### src/rtl/io_bus_bridge.sv
// Byte-wide cpu bus bridge: RAM/IO decode, UART TX FIFO with backpressure, RX pop,
// cycle counter with coherent snapshot, program stop. Optional: IO_BUS_BRIDGE_DROP_CNT_EN.
module io_bus_bridge #(
   parameter int TX_DEPTH_LOG2 = 4,
   parameter int FULL_MARGIN   = 2
) (
   input  logic        clk_in,
   input  logic        rst_in,
   input  logic        rdy_in,
   input  logic [31:0] mem_a,
   input  logic [7:0]  mem_dout,
   input  logic        mem_wr,
   output logic [7:0]  mem_din,
   output logic        io_buffer_full,
   output logic        ram_we,
   input  logic [7:0]  ram_dout,
   output logic [7:0]  tx_data,
   output logic        tx_valid,
   input  logic        tx_ready,
   input  logic [7:0]  rx_data,
   input  logic        rx_valid,
   output logic        rx_pop,
   output logic        program_stop,
   output logic [7:0]  dbg_drop_cnt
);
   localparam int PW = TX_DEPTH_LOG2;
   localparam int CW = TX_DEPTH_LOG2 + 1;
   localparam logic [CW-1:0] DEPTH_C  = CW'(2**TX_DEPTH_LOG2);
   localparam logic [CW-1:0] MARGIN_C = CW'(FULL_MARGIN);

   logic          io_s;
   logic [2:0]    sel_s;
   logic          rd_acc_s;
   logic          wr_acc_s;
   logic          stop_set_s;
   logic          push_req_s;
   logic          push_ok_s;
   logic          pop_s;
   logic [CW-1:0] count_next_s;
   logic [CW-1:0] free_next_s;
   logic [7:0]    io_rd_data_s;

   logic [7:0]    fifo_mem_r [2**TX_DEPTH_LOG2];
   logic [PW-1:0] wr_ptr_r;
   logic [PW-1:0] rd_ptr_r;
   logic [CW-1:0] count_r;
   logic [31:0]   cnt_r;
   logic [31:0]   snap_r;
   logic          stop_req_r;
   logic          program_stop_r;
   logic          io_buffer_full_r;
   logic          io_sel_r;
   logic [7:0]    io_rdata_r;

   logic          unused_addr_s;
   assign unused_addr_s = ^{mem_a[31:18], mem_a[15:3]};

   // Access decode, FIFO push/pop arbitration and IO read mux.
   always_comb begin
      io_s       = (mem_a[17:16] == 2'b11);
      sel_s      = mem_a[2:0];
      rd_acc_s   = rdy_in & ~mem_wr & ~rst_in;
      wr_acc_s   = rdy_in &  mem_wr & ~rst_in;
      stop_set_s = wr_acc_s & io_s & (sel_s == 3'd4);
      push_req_s = stop_set_s | (wr_acc_s & io_s & (sel_s == 3'd0) & (mem_dout != 8'h00));
      pop_s      = (count_r != {CW{1'b0}}) & tx_ready;
      // A full FIFO still accepts a push when the head leaves in the same cycle.
      push_ok_s  = push_req_s & ((count_r != DEPTH_C) | pop_s);
      case ({push_ok_s, pop_s})
         2'b10:   count_next_s = count_r + CW'(1);
         2'b01:   count_next_s = count_r - CW'(1);
         default: count_next_s = count_r;
      endcase
      free_next_s = DEPTH_C - count_next_s;
      case (sel_s)
         3'd0:    io_rd_data_s = rx_valid ? rx_data : 8'h00;
         3'd4:    io_rd_data_s = cnt_r[7:0];
         3'd5:    io_rd_data_s = snap_r[15:8];
         3'd6:    io_rd_data_s = snap_r[23:16];
         3'd7:    io_rd_data_s = snap_r[31:24];
         default: io_rd_data_s = 8'h00;
      endcase
   end

   assign rx_pop         = rd_acc_s & io_s & (sel_s == 3'd0) & rx_valid;
   assign ram_we         = wr_acc_s & ~io_s;
   assign tx_valid       = (count_r != {CW{1'b0}});
   assign tx_data        = fifo_mem_r[rd_ptr_r];
   assign mem_din        = io_sel_r ? io_rdata_r : ram_dout;
   assign io_buffer_full = io_buffer_full_r;
   assign program_stop   = program_stop_r;

   // FIFO storage; contents need no reset because count gates visibility.
   always_ff @(posedge clk_in) begin
      if (push_ok_s) begin
         fifo_mem_r[wr_ptr_r] <= stop_set_s ? 8'h00 : mem_dout;
      end
   end

   // Control state: FIFO pointers, counter, snapshot, read return, stop tracking.
   always_ff @(posedge clk_in) begin
      if (rst_in) begin
         wr_ptr_r         <= {PW{1'b0}};
         rd_ptr_r         <= {PW{1'b0}};
         count_r          <= {CW{1'b0}};
         cnt_r            <= 32'h0000_0000;
         snap_r           <= 32'h0000_0000;
         stop_req_r       <= 1'b0;
         program_stop_r   <= 1'b0;
         io_buffer_full_r <= 1'b0;
         io_sel_r         <= 1'b1;
         io_rdata_r       <= 8'h00;
      end else begin
         if (push_ok_s) begin
            wr_ptr_r <= wr_ptr_r + PW'(1);
         end
         if (pop_s) begin
            rd_ptr_r <= rd_ptr_r + PW'(1);
         end
         count_r          <= count_next_s;
         io_buffer_full_r <= (free_next_s <= MARGIN_C);
         if (rdy_in) begin
            cnt_r <= cnt_r + 32'd1;
         end
         if (rd_acc_s) begin
            io_sel_r   <= io_s;
            io_rdata_r <= io_rd_data_s;
            if (io_s && (sel_s == 3'd4)) begin
               snap_r <= cnt_r;
            end
         end
         if (stop_set_s) begin
            stop_req_r <= 1'b1;
         end
         // Stop is reported only once the terminating 0x00 has left the FIFO.
         if (stop_req_r && (count_r == {CW{1'b0}})) begin
            program_stop_r <= 1'b1;
         end
      end
   end

`ifdef IO_BUS_BRIDGE_DROP_CNT_EN
   logic [7:0] drop_cnt_r;

   // Saturating count of IO pushes lost to a full FIFO.
   always_ff @(posedge clk_in) begin
      if (rst_in) begin
         drop_cnt_r <= 8'h00;
      end else if (push_req_s && !push_ok_s && (drop_cnt_r != 8'hFF)) begin
         drop_cnt_r <= drop_cnt_r + 8'h01;
      end
   end

   assign dbg_drop_cnt = drop_cnt_r;
`else
   assign dbg_drop_cnt = 8'h00;
`endif

endmodule

### config.mk
export PLATFORM = ihp-sg13g2
export DESIGN_NAME = io_bus_bridge
export DESIGN_NICKNAME = d
export VERILOG_FILES = /design/src/rtl/io_bus_bridge.sv
export SDC_FILE = /design/constraint.sdc
export NUM_CORES = 1
export LEC_CHECK = 0
export BUFFER_PORTS_ARGS = -buffer_cell sg13g2_buf_2
export CAP_MARGIN = 20
export CORE_ASPECT_RATIO = 1.4
export CORE_MARGIN = 20
export CORE_UTILIZATION = 50
export DETAILED_ROUTE_END_ITERATION = 7
export PLACE_DENSITY = 0.83
export SETUP_SLACK_MARGIN = 0.2
export SLEW_MARGIN = 20
export SYNTH_ARGS = -nofsm -noshare
export SYNTH_HDL_FRONTEND = slang
export SYNTH_SLANG_ARGS = --single-unit
### constraint.sdc
create_clock -name clk_in -period 3.4 [get_ports clk_in]
set_input_delay 0.34 -clock clk_in [delete_from_list [all_inputs] [get_ports clk_in]]
set_output_delay 0.34 -clock clk_in [all_outputs]
set_load 0.02 [all_outputs]
Word-level counts from Yosys, hierarchy flattened

Memories as Yosys holds them, arrays and structs flattened. A register that Yosys moved wholly into a read port is not among the register bits.
Index checks and enable logic that the tools add are counted.

Register bits: 89
Bits in writable memories: 128
Bits of input ports: 62
Memories: 1

Add/subtract/negate cells: 6
$lt $le $gt $ge: 1
Equal/unequal tests: 8
Multiplexer cells: 9
Bitwise operators: 19
Reductions and logical operators: 7

Memories:

| memory     | depth | bits a word | rd ports | clocked after Yosys merged registers in | write ports | RTL line | text |
|---|---|---|---|---|---|---|---|
| fifo_mem_r | 16    | 8           | 1        | 1                                       | 1           | 43       | `logic [7:0] fifo_mem_r [2**TX_DEPTH_LOG2];` |

Operators with widths:

| kind                                                                   | count |
|---|---|
| 8-bit one-hot mux with 5 select lines                                  | 1 |
| 32-bit by 1-bit adder with 32-bit output (second input constant)       | 1 |
| 8-bit 2-to-1 mux                                                       | 3 |
| 1-bit AND                                                              | 14 |
| 3-bit == test (second input constant)                                  | 4 |
| 5-bit one-hot mux with 2 select lines                                  | 1 |
| 4-bit by 1-bit adder with 4-bit output (second input constant)         | 2 |
| 4-bit 2-to-1 mux                                                       | 2 |
| 8-bit nonzero test                                                     | 1 |
| 5-bit by 1-bit adder with 5-bit output (second input constant)         | 1 |
| 5-bit by 2-bit <= comparator with 1-bit output (second input constant) | 1 |
| 5-bit logical NOT                                                      | 1 |
| 5-bit != test (second input constant)                                  | 1 |
| 5-bit nonzero test                                                     | 1 |
| 5-bit by 1-bit subtractor with 5-bit output (second input constant)    | 1 |
| 5-bit subtractor (first input constant)                                | 1 |
| 2-bit == test (second input constant)                                  | 2 |
| 3-bit logical NOT                                                      | 1 |
| 1-bit NOT                                                              | 3 |
| 2-bit by 1-bit == test with 1-bit output (second input constant)       | 1 |
| 1-bit logical AND                                                      | 2 |
| 1-bit 2-to-1 mux                                                       | 2 |
| 1-bit OR                                                               | 2 |
| 2-bit AND reduction                                                    | 1 |

Logic depth before layout (Yosys ltp)

Gate-level depths: netlist of run 1.

Depth after elaboration: 11
Mapped depth: 10
Mapped depth without buffers: 6

Worst setup path before layout of run 1

Ideal clock, no wire load.

Path kind: input port to flip-flop
Start point: input rdy_in
End point: memory fifo_mem_r[15][0]
Setup time: 0.118 ns
Arrival time: 1.472 ns
Data required time: 3.282 ns
Slack: 1.810 ns
Stages on the path: 10
Buffers on the path: 4
Cell sequence: buf_8 nand3b_1 or4_1 buf_4 nor4_2 and2_1 buf_8 nand3_1 buf_8 mux2_1

Word-level cells in the longest chain between the ends: 9
Elaborated cells on any way between the ends: 11

RTL lines:

| element                     | RTL line | text |
|---|---|---|
| start, declared             | 9        | `input logic rdy_in,` |
| 1-bit AND (*) (2 in series) | 63       | `wr_acc_s = rdy_in & mem_wr & ~rst_in;` |
| 1-bit AND (*)               | 64, 65   |  |
| 1-bit AND (2 in series)     | 65       | `push_req_s = stop_set_s \| (wr_acc_s & io_s & (sel_s == 3'd0) & (mem_dout != 8'h00));` |
| 1-bit OR                    | 65       |  |
| 1-bit AND                   | 68       | `push_ok_s = push_req_s & ((count_r != DEPTH_C) \| pop_s);` |
| 1-bit 2-to-1 mux            | 95       | `if (push_ok_s) begin` |
| 1-bit 2-to-1 mux            | 96       | `fifo_mem_r[wr_ptr_r] <= stop_set_s ? 8'h00 : mem_dout;` |
| end, declared               | 43       |  |

Mark *: on every way between the ends. The rest lies on a longest branch, timed or not.

==> metrics, run 1 <==
status=finished, final reports clean; leakage power=1.09 uW; Worst-Margin Slew=721 ps; synthesized instance count=864; via total after detailed routing=6681; Distinct cells, synth=36; TNS Setup=0 ps; Die Width=205 um; power share of the clock group=0.335; CTS Hold Buffers Added=0; Die Height=271 um; Hold WS=268 ps; Seq/Total Area, Yosys=0.547; Placer Congestion=0.522; synth top area cells=dfrbpq_1 55%, mux2_1 13%, mux4_1 8.8%; I/O pin total=91; RSZ-0062 raised after global routing=false; Fin. Hold Viols=0; Detailed Place HPWL=24500 um; area share of the largest cell type after synthesis=0.547; register bit count reported by yosys=213; Comb pwr share=0.084; pwr/cell area=273 nW/um2; GRT Total Usage=0.0764; period utilization=0.665; drt via density=5.83; diodes inserted=0; Area Growth Syn to Fin=15.7%; Final WS setup=1140 ps; crit path cell chain=buf_1 -> buf_1 -> mux4_1 -> mux4_1 -> buf_2; Max-Cap Viols=0; Worst Path Max Fanout=7; Critical-path top delay cell=buf_1; layout cell share with drive strength beyond 1=0.0838; fill cell count=1821; row count=60; CTS tree=done; maximum root-to-sink buffer count=3; WL/cell=27.7 um; first-pass GRT wire length=49500 um; CTS Root Buffer Type=buf_8; worst skew pair latency=300 ps; Min-Delay Path Class=in2reg; Slew Limit Fails=0; IR drop worst, VDD=3650 uV; Reg2Reg Setup Slack=1290 ps; CTS Buf Count=32; Arr. time, crit path=1920 ps; port bufs=55; Tmin final=2260 ps; Net Switching=981 uW; tap cells=0; Die Area=55600 um2; GRT overflow=0; Synth Warn #=1; largest net degree at the start of global routing=9; vias in the first global route=7012; DR iter-0 viols=365; setup violators final=0; Post-Syn Area=19100 um2; required time worst endpoint=3060 ps; core area=37300 um2; post-CTS resize count=0; fmax=442 MHz; switch share=0.163; post-CTS setup buffers=0; pre-CTS setup slack=1080 ps; Final ANT Viol Nets=0; skew final=3.48 ps; initial core utilization=0.511; Final Total Pwr=6030 uW; sequential share of power=0.581; final wirelength=31700 um; Avg Cell Area, Syn=22.1 um2; CTS H-tree lvls=2; Crit Path Class=reg2out; Relative slew margins=0.712; largest area contributor in the netlist=dfrbpq_1; initial antenna violation count=0; fin util=0.591; layout net count=1207; max-fanout violation count=0; CP peak stage delay=340 ps; drt pass-1 iters=4; drt drc=0; Clock transition at path regs=30 ps; CP startpoint kind=flip-flop; clock sink count=213; crit end category=output port; Int Pwr=5050 uW
[final timing paths]
kind | start | depth (start not counted) | end
worst max-delay path | flip-flop | 5 | tx_data[6]
worst min-delay path | rst_in | 2 | io_sel_r$_SDFFE_PP1P_
worst max register to register | cnt_r[1]$_SDFFE_PP0P_ | 7 | cnt_r[31]$_SDFFE_PP0P_
worst min register to register | stop_req_r$_SDFFE_PP0P_ | 2 | stop_req_r$_SDFFE_PP0P_
[power by group through the flow]
stage	Sequential, uW	Clock, uW	Combinational (uW)
2_1_floorplan	3510	0	439
6_report	3500	2020	508
5_1_grt	3510	2120	554
4_1_cts	3500	2040	509
3_5_place_dp	3530	0	505
3_3_place_gp	3530	0	500
[critical path: cells and delay by family, from the launching register on]
kind	cells	cell delay (ps)
multiplexers	2	510
flip-flops	1	330
buffers and inverters	3	780
[flip-flops by register name, summed over array words and instances (netlist names), named ones only]
signal,cells
program_stop,1
rd_ptr_r,4
wr_ptr_r,4
snap_r,24
io_rdata_r,8
count_r,5
stop_req_r,1
io_buffer_full,1
io_sel_r,1
fifo_mem_r,128
cnt_r,32
[placed cells by master (no fill, tap or decap), drive strengths merged]
cell | Yosys | routed
and2 | 13 | 13
nand2b | 11 | 11
and3 | 3 | 3
xnor2 | 30 | 30
nand3 | 20 | 20
xor2 | 13 | 13
mux2 | 139 | 139
buf | 89 | 151
nor3 | 12 | 12
dfrbpq | 213 | 213
a21o | 1 | 1
a21oi | 39 | 39
nand2 | 69 | 69
nor2 | 79 | 79
or2 | 1 | 1
nand4 | 5 | 5
nor2b | 12 | 12
or3 | 1 | 1
inv | 20 | 20
a22oi | 11 | 11
tiehi | 1 | 213
mux4 | 44 | 44
o21ai | 15 | 15
nor4 | 10 | 10
and4 | 1 | 1
nand3b | 9 | 9
or4 | 2 | 2
tielo | 1 | 8
[cells by family (layout without fill, tap and decap cells)]
group           Yosys count  after routing  synth area share
simple gates            248            248             0.111
flops                   213            213             0.547
mux                     183            183             0.220
buf+inv                 109            171            0.0557
compound gates           66             66            0.0326
xor+xnor                 43             43            0.0327
other cells               2            221          0.000761
[Yosys cell counts]
cell type  number
nor2_1         79
inv_1          19
a21o_1          1
nand2b_1       10
buf_2          24
nand2b_2        1
buf_8           5
a22oi_1        11
nand3_1        20
nor3_2          1
mux4_1         44
tiehi           1
nor4_2          3
nor4_1          7
o21ai_1        15
mux2_1        139
and4_1          1
nand2_1        68
nor3_1         11
xor2_1         13
dfrbpq_1      213
tielo           1
or3_1           1
nand2_2         1
xnor2_1        30
and2_1         13
a21oi_1        39
buf_1          35
nor2b_1        12
inv_2           1
and3_1          3
or4_1           2
or2_1           1
buf_4          25
nand3b_1        9
nand4_1         5
[metal layers]
layer   wire [um]  vias to the layer above  GRT usage
Metal4        916                        0   0.000477
Metal2      18700                     3033      0.213
Metal3      12100                      114      0.104
Metal1          -                     3534          -
Metal5          0                        -          0
[stage by stage]
| step | instances | cell area (um2) |
|---|---|---|
| 2_1_floorplan | 1083 | 20700 |
| 3_3_place_gp | 1111 | 20700 |
| 3_5_place_dp | 1111 | 20700 |
| 4_1_cts | 1145 | 22100 |
| 5_1_grt | 1145 | 22100 |
| 6_report | 1145 | 22100 |
[layout make-up]
class                   instances  area (um2)  area share
repair buffers                117         949      0.0430
flip-flops and latches        213       10400       0.473
clock buffers                  34        1410      0.0639
tie cells                     221        1600      0.0727
multi-input cells             540        7570       0.343
inverters                      20         111     0.00501
(Power assumes the default switching activity.)
==> run 2: changes to the inputs <==
--- a/config.mk
+++ b/config.mk
@@ -11,7 +11,7 @@
 export CORE_MARGIN = 20
 export CORE_UTILIZATION = 50
 export DETAILED_ROUTE_END_ITERATION = 7
-export PLACE_DENSITY = 0.83
+export PLACE_DENSITY = 0.86
 export SETUP_SLACK_MARGIN = 0.2
 export SLEW_MARGIN = 20
 export SYNTH_ARGS = -nofsm -noshare
==> constraint.sdc (replaced) <==
create_clock -name clk_in -period 1.9 [get_ports clk_in]
set_input_delay 0.19 -clock clk_in [delete_from_list [all_inputs] [get_ports clk_in]]
set_output_delay 0.19 -clock clk_in [all_outputs]
set_load 0.02 [all_outputs]
==> run 2 against run 1 <==
Register-to-register slack lost 1000 ps. Highest routed layer unchanged. Global-route usage grew 0.070 points. Critical path depth grew 1. Non-clock buffer count grew 20. Critical endpoint is now fifo_mem_r[11][3]$_DFFE_PP_. Clock power grew 79%. Die area is the same. Combinational power grew 81%. Routed wire length grew 2.5%. Total power grew 79%. Count of clock-buffer cells in the layout is the same.
==> metrics, run 2 (synthesized netlist as in run 1, its figures left out) <==
Inst Count DP=1128; Hold Path Depth=2; Final ANT Viol Nets=0; Post-Layout Cell Count=1165; core area=37300 um2; IR drop worst, VDD=6970 uV; skew final=7.10 ps; via total after detailed routing=6799; Multi-input gate area=7570 um2; RSZ-0062 raised after global routing=true; crit end category=flip-flop; pwr/cell area=485 nW/um2; Die Area=55600 um2; CTS Root Buffer Type=buf_8; clock sink count=213; Top Registers=fifo_mem_r: 128 flops, cnt_r: 32 flops, snap_r: 24 flops; final wirelength=32500 um; WL/cell=27.9 um; Fin. Hold Viols=0; Max-Cap Viols=0; Placer Congestion=0.537; Relative slew margins=0.830; Clock transition at path regs=30 ps; Area Growth Syn to Fin=16.8%; status=finished, final reports clean; Hold Path Sink=snap_r[12]$_SDFFE_PP0P_; Final Total Pwr=10800 uW; initial antenna violation count=0; leakage power=1.08 uW; Detailed Place HPWL=24900 um; initial core utilization=0.511; DR iter-0 viols=407; largest reg by FF count=fifo_mem_r; R2R Path Start=count_r[2]$_SDFF_PP0_; worst skew pair latency=300 ps; Die Width=205 um; CTS H-tree lvls=2; Worst Hold Launch=rst_in; row count=60; drt drc=0; Crit Path Class=reg2reg; R2R depth=6; commonest non-fill, non-tap cell in the layout=tiehi; first-pass GRT wire length=49900 um; CP startpoint kind=flip-flop; period utilization=0.853; port bufs=55; Worst R2R End=fifo_mem_r[11][3]$_DFFE_PP_; max reg flops=128; TNS Setup=0 ps; diodes inserted=0; layout cell share with drive strength beyond 1=0.102; Worst-Margin Slew=425 ps; Slew Limit Fails=0; Min-Delay Path Class=in2reg; storage element area=10400 um2; tap cells=0; drt pass-1 iters=4; vias in the first global route=7110; required time worst endpoint=2070 ps; GRT Total Usage=0.0771; I/O pin total=91; Die Height=271 um; Worst Path Max Fanout=8; Arr. time, crit path=1790 ps; Setup crit start=count_r[2]$_SDFF_PP0_; maximum root-to-sink buffer count=3; fill cell count=1762; CTS Buf Count=32; max-fanout violation count=0; Placed Area=20800 um2; Reg2Reg Setup Slack=280 ps; setup violators final=0; post-route cell area=22300 um2; drt via density=5.84; GRT overflow=0; Tmin final=1620 ps; most frequent cells in the layout=213 x tiehi, 211 x dfrbpq_1, 139 x mux2_1, 79 x nor2_1, 73 x buf_2; largest net degree at the start of global routing=9; fmax=617 MHz; layout net count=1227; CTS tree=done
## run 2: repair_timing
action,4_1_cts,5_1_grt
pin swaps,0,1
setup buffers,0,3
hold buffers,0,0
cloned,0,0
setup endpoints to repair,8,29
gates resized for setup,7,5
## run 2: critical path: stages, from the launching register on
cell and delay [ps]:
dfrbpq_1 240, or4_1 170, nor3_1 100, nor4_2 230
and2_1 190, nand2_1 350, mux2_1 220
## run 2: per-layer routing
layer / global-route usage / wire length (um)
Metal2: 0.212 / 18900
Metal3: 0.106 / 12600
Metal4: 0.00199 / 1040
Metal5: 0 / 0
## run 2: worst max-delay path by stage
stage,slack (ps),cells after the start,end
after floorplan,460,10,fifo_mem_r[15][0]$_DFFE_PP_
after global placement,130,7,fifo_mem_r[3][6]$_DFFE_PP_
after detailed placement,70,7,fifo_mem_r[11][0]$_DFFE_PP_
after CTS,140,4,tx_data[7]
after global routing,180,6,fifo_mem_r[2][5]$_DFFE_PP_
final,280,6,fifo_mem_r[11][3]$_DFFE_PP_
## run 2: report_power, final
part | internal (uW) | switching, uW
logic | 474 | 442
clock network | 2360 | 1250
registers | 6210 | 70.5
total | 9040 | 1760
## run 2: area by class of cell
| cell class | instances | area share |
|---|---|---|
| Tie cell | 221 | 0.0720 |
| Multi-Input combinational cell | 540 | 0.340 |
| Clock buffer | 34 | 0.0634 |
| Inverter | 20 | 0.00497 |
| Timing Repair Buffer | 137 | 0.0512 |
| Sequential cell | 213 | 0.469 |
## run 2: stage by stage
stage          hold slack [ps]  setup WS, ps   util
3_3_place_gp               287           135  0.557
3_5_place_dp               294          65.6  0.557
4_1_cts                   44.1           143  0.595
2_1_floorplan              273           460      -
5_1_grt                   43.4           182  0.597
6_report                  72.6           279  0.597
==> run 3: changes to the inputs <==
--- a/config.mk
+++ b/config.mk
@@ -5,6 +5,7 @@
 export SDC_FILE = /design/constraint.sdc
 export NUM_CORES = 1
 export LEC_CHECK = 0
+export ABC_AREA = 1
 export BUFFER_PORTS_ARGS = -buffer_cell sg13g2_buf_2
 export CAP_MARGIN = 20
 export CORE_ASPECT_RATIO = 1.4
==> run 3 against run 2 <==
First-iteration DRC count rose by 67%. Highest routed layer is now Metal5. Largest power group unchanged. Routed wire length grew 16%. Fmax decreased by 10%. Synthesized area is 1.2% lower. Critical path type unchanged.
==> metrics, run 3 <==
DR iter-0 viols=681; GRT overflow=0; initial core utilization=0.508; delay-heaviest family, CP=buffers and inverters; CTS Root Buffer Type=buf_8; port bufs=55; drt via density=5.86; CTS tree=done; CTS H-tree lvls=2; I/O pin total=91; Seq/Total Area, Yosys=0.553; IR drop worst, VDD=6190 uV; period utilization=0.948; global route hottest layer=Metal2; fmax=555 MHz; synth cell count leaders=213 x dfrbpq_1, 213 x nand2_1, 201 x o21ai_1, 117 x inv_1, 96 x a21oi_1; Fin. Hold Viols=0; Buf/Inv on CP=15; Detailed Place HPWL=27800 um; tap cells=0; Relative slew margins=0.869; storage element area=10400 um2; Final WS setup=99.6 ps; largest net degree at the start of global routing=9; worst skew pair latency=300 ps; pre-CTS setup slack=4.12 ps; pwr/cell area=478 nW/um2; Metal2 GRT Util=0.250; GRT Total Usage=0.0885; fin util=0.629; Clock transition at path regs=30 ps; most frequent cells in the layout=213 x tiehi, 208 x dfrbpq_1, 205 x nand2_1, 201 x o21ai_1, 125 x buf_1; initial antenna violation count=0; Die Area=55100 um2; Arr. time, crit path=1970 ps; Worst-Margin Slew=328 ps; layout cell share with drive strength beyond 1=0.121; Worst Path Max Fanout=3; diodes inserted=0; core area=37100 um2; Synth Warn #=1; largest area contributor in the netlist=dfrbpq_1; skew final=6.66 ps; max reg flops=128; Placer Congestion=0.529; Distinct cells, synth=32; Synth Flop Type=dfrbpq_1; clock sink count=213; crit path cell chain=inv_2 -> nor3_2 -> nand4_1 -> buf_1 -> buf_1 -> buf_1 -> buf_1 -> buf_1 -> buf_1 -> buf_1 -> buf_1 -> buf_1 -> buf_2 -> buf_2 -> buf_1 -> buf_1 -> buf_2 -> nor2_2 -> nor2_2 -> nor3_2; largest reg by FF count=fifo_mem_r; Area Growth Syn to Fin=23.9%; Tmin final=1800 ps; first-pass GRT wire length=58100 um; via total after detailed routing=9522; Multi-input gate area=7180 um2; register bit count reported by yosys=213; synthesized instance count=1228; setup violators final=0; Metal3 Usage GRT=0.115; Max-Cap Viols=0; Die Height=270 um; commonest non-fill, non-tap cell in the layout=tiehi; area share of the largest cell type after synthesis=0.553; WL/cell=23.2 um; Crit Path Class=reg2reg; drt pass-1 iters=7; row count=60; drt drc=0; maximum root-to-sink buffer count=3; final wirelength=37800 um; Final ANT Viol Nets=0; CP startpoint kind=flip-flop; Critical-path top delay cell=dfrbpq_2; crit end category=flip-flop; Min-Delay Path Class=in2reg; leakage power=0.995 uW; status=finished, final reports clean; required time worst endpoint=2070 ps; max-fanout violation count=0; vias in the first global route=8789; Top Registers=fifo_mem_r: 128 flops, cnt_r: 32 flops, snap_r: 24 flops; layout net count=1687; CTS Buf Count=32; Post-Syn Area=18900 um2; fill cell count=1839; CP peak stage delay=200 ps; Avg Cell Area, Syn=15.4 um2; Slew Limit Fails=0; RSZ-0062 raised after global routing=true; Die Width=204 um; synth top area cells=dfrbpq_1 55%, o21ai_1 9.7%, nand2_1 8.2%; GR Util Metal4=0.00423; Most Frequent Cell on Critical Path=buf_1
-- run 3: area by class of cell --
class	instances	share of cell area
Timing Repair Buffer	233	0.0875
Inverter	119	0.0289
Clock buffer	34	0.0604
Multi-Input combinational cell	805	0.307
Tie cell	221	0.0687
Sequential cell	213	0.447
-- run 3: repair_timing --
action / CTS / global route
endpoints found under the setup margin: 18 / 62
hold buffers: 0 / 0
endpoints found under the hold margin: 0 / 0
setup buffers: 33 / 18
gates resized for setup: 23 / 58
pin swaps: 8 / 26
-- run 3: stage by stage --
| step | setup TNS, ps | power [uW] | cells | hold slack, ps | instance area, um2 |
|---|---|---|---|---|---|
| final | 0 | 11200 | 1625 | 127 | 23400 |
| after global routing | -48.9 | 11500 | 1625 | 102 | 23400 |
| after CTS | 0 | 11100 | 1607 | 108 | 23000 |
| after detailed placement | 0 | 7490 | 1540 | 280 | 21300 |
| after global placement | 0 | 7450 | 1540 | 272 | 21300 |
| after floorplan | 0 | 7110 | 1447 | 257 | 20400 |
-- run 3: cells by family (layout without fill, tap and decap cells) --
group | Yosys count | after routing | share of synthesized area
buffers and inverters | 208 | 386 | 0.0700
AND/OR/NAND/NOR | 472 | 472 | 0.206
multiplexers | 8 | 8 | 0.00770
XOR/XNOR | 9 | 9 | 0.00693
other | 2 | 221 | 0.000770
flip-flops | 213 | 213 | 0.553
AO/OA/AOI/OAI | 316 | 316 | 0.155
-- run 3: power breakdown --
part | internal, uW | switching (uW) | total (uW)
clock network | 2360 | 1260 | 3620
logic | 457 | 777 | 1230
registers | 6230 | 71.9 | 6310
total | 9050 | 2110 | 11200
-- run 3: routing by layer --
metal   vias up  wire length [um]
Metal2     4259             20700
Metal4        4              3180
Metal5        -                25
Metal3      469             13900
Metal1     4790                 -
-- run 3: path summary, 6_finish.rpt --
check / cells after the start / from / slack (ps) / to
hold / removal: 3 / rx_data[6] / 130 / io_rdata_r[6]$_SDFFE_PP0P_
setup / recovery: 20 / cnt_r[2]$_SDFFE_PP0P_ / 100 / cnt_r[7]$_SDFFE_PP0P_
setup reg to reg: 20 / cnt_r[2]$_SDFFE_PP0P_ / 100 / cnt_r[7]$_SDFFE_PP0P_
hold reg to reg: 2 / fifo_mem_r[3][4]$_DFFE_PP_ / 290 / fifo_mem_r[3][4]$_DFFE_PP_
-- run 3: tightest hold or removal path, cell delays in order --
cell	delay, ps
buf_2	50
a221oi_1	60
a21oi_1	60
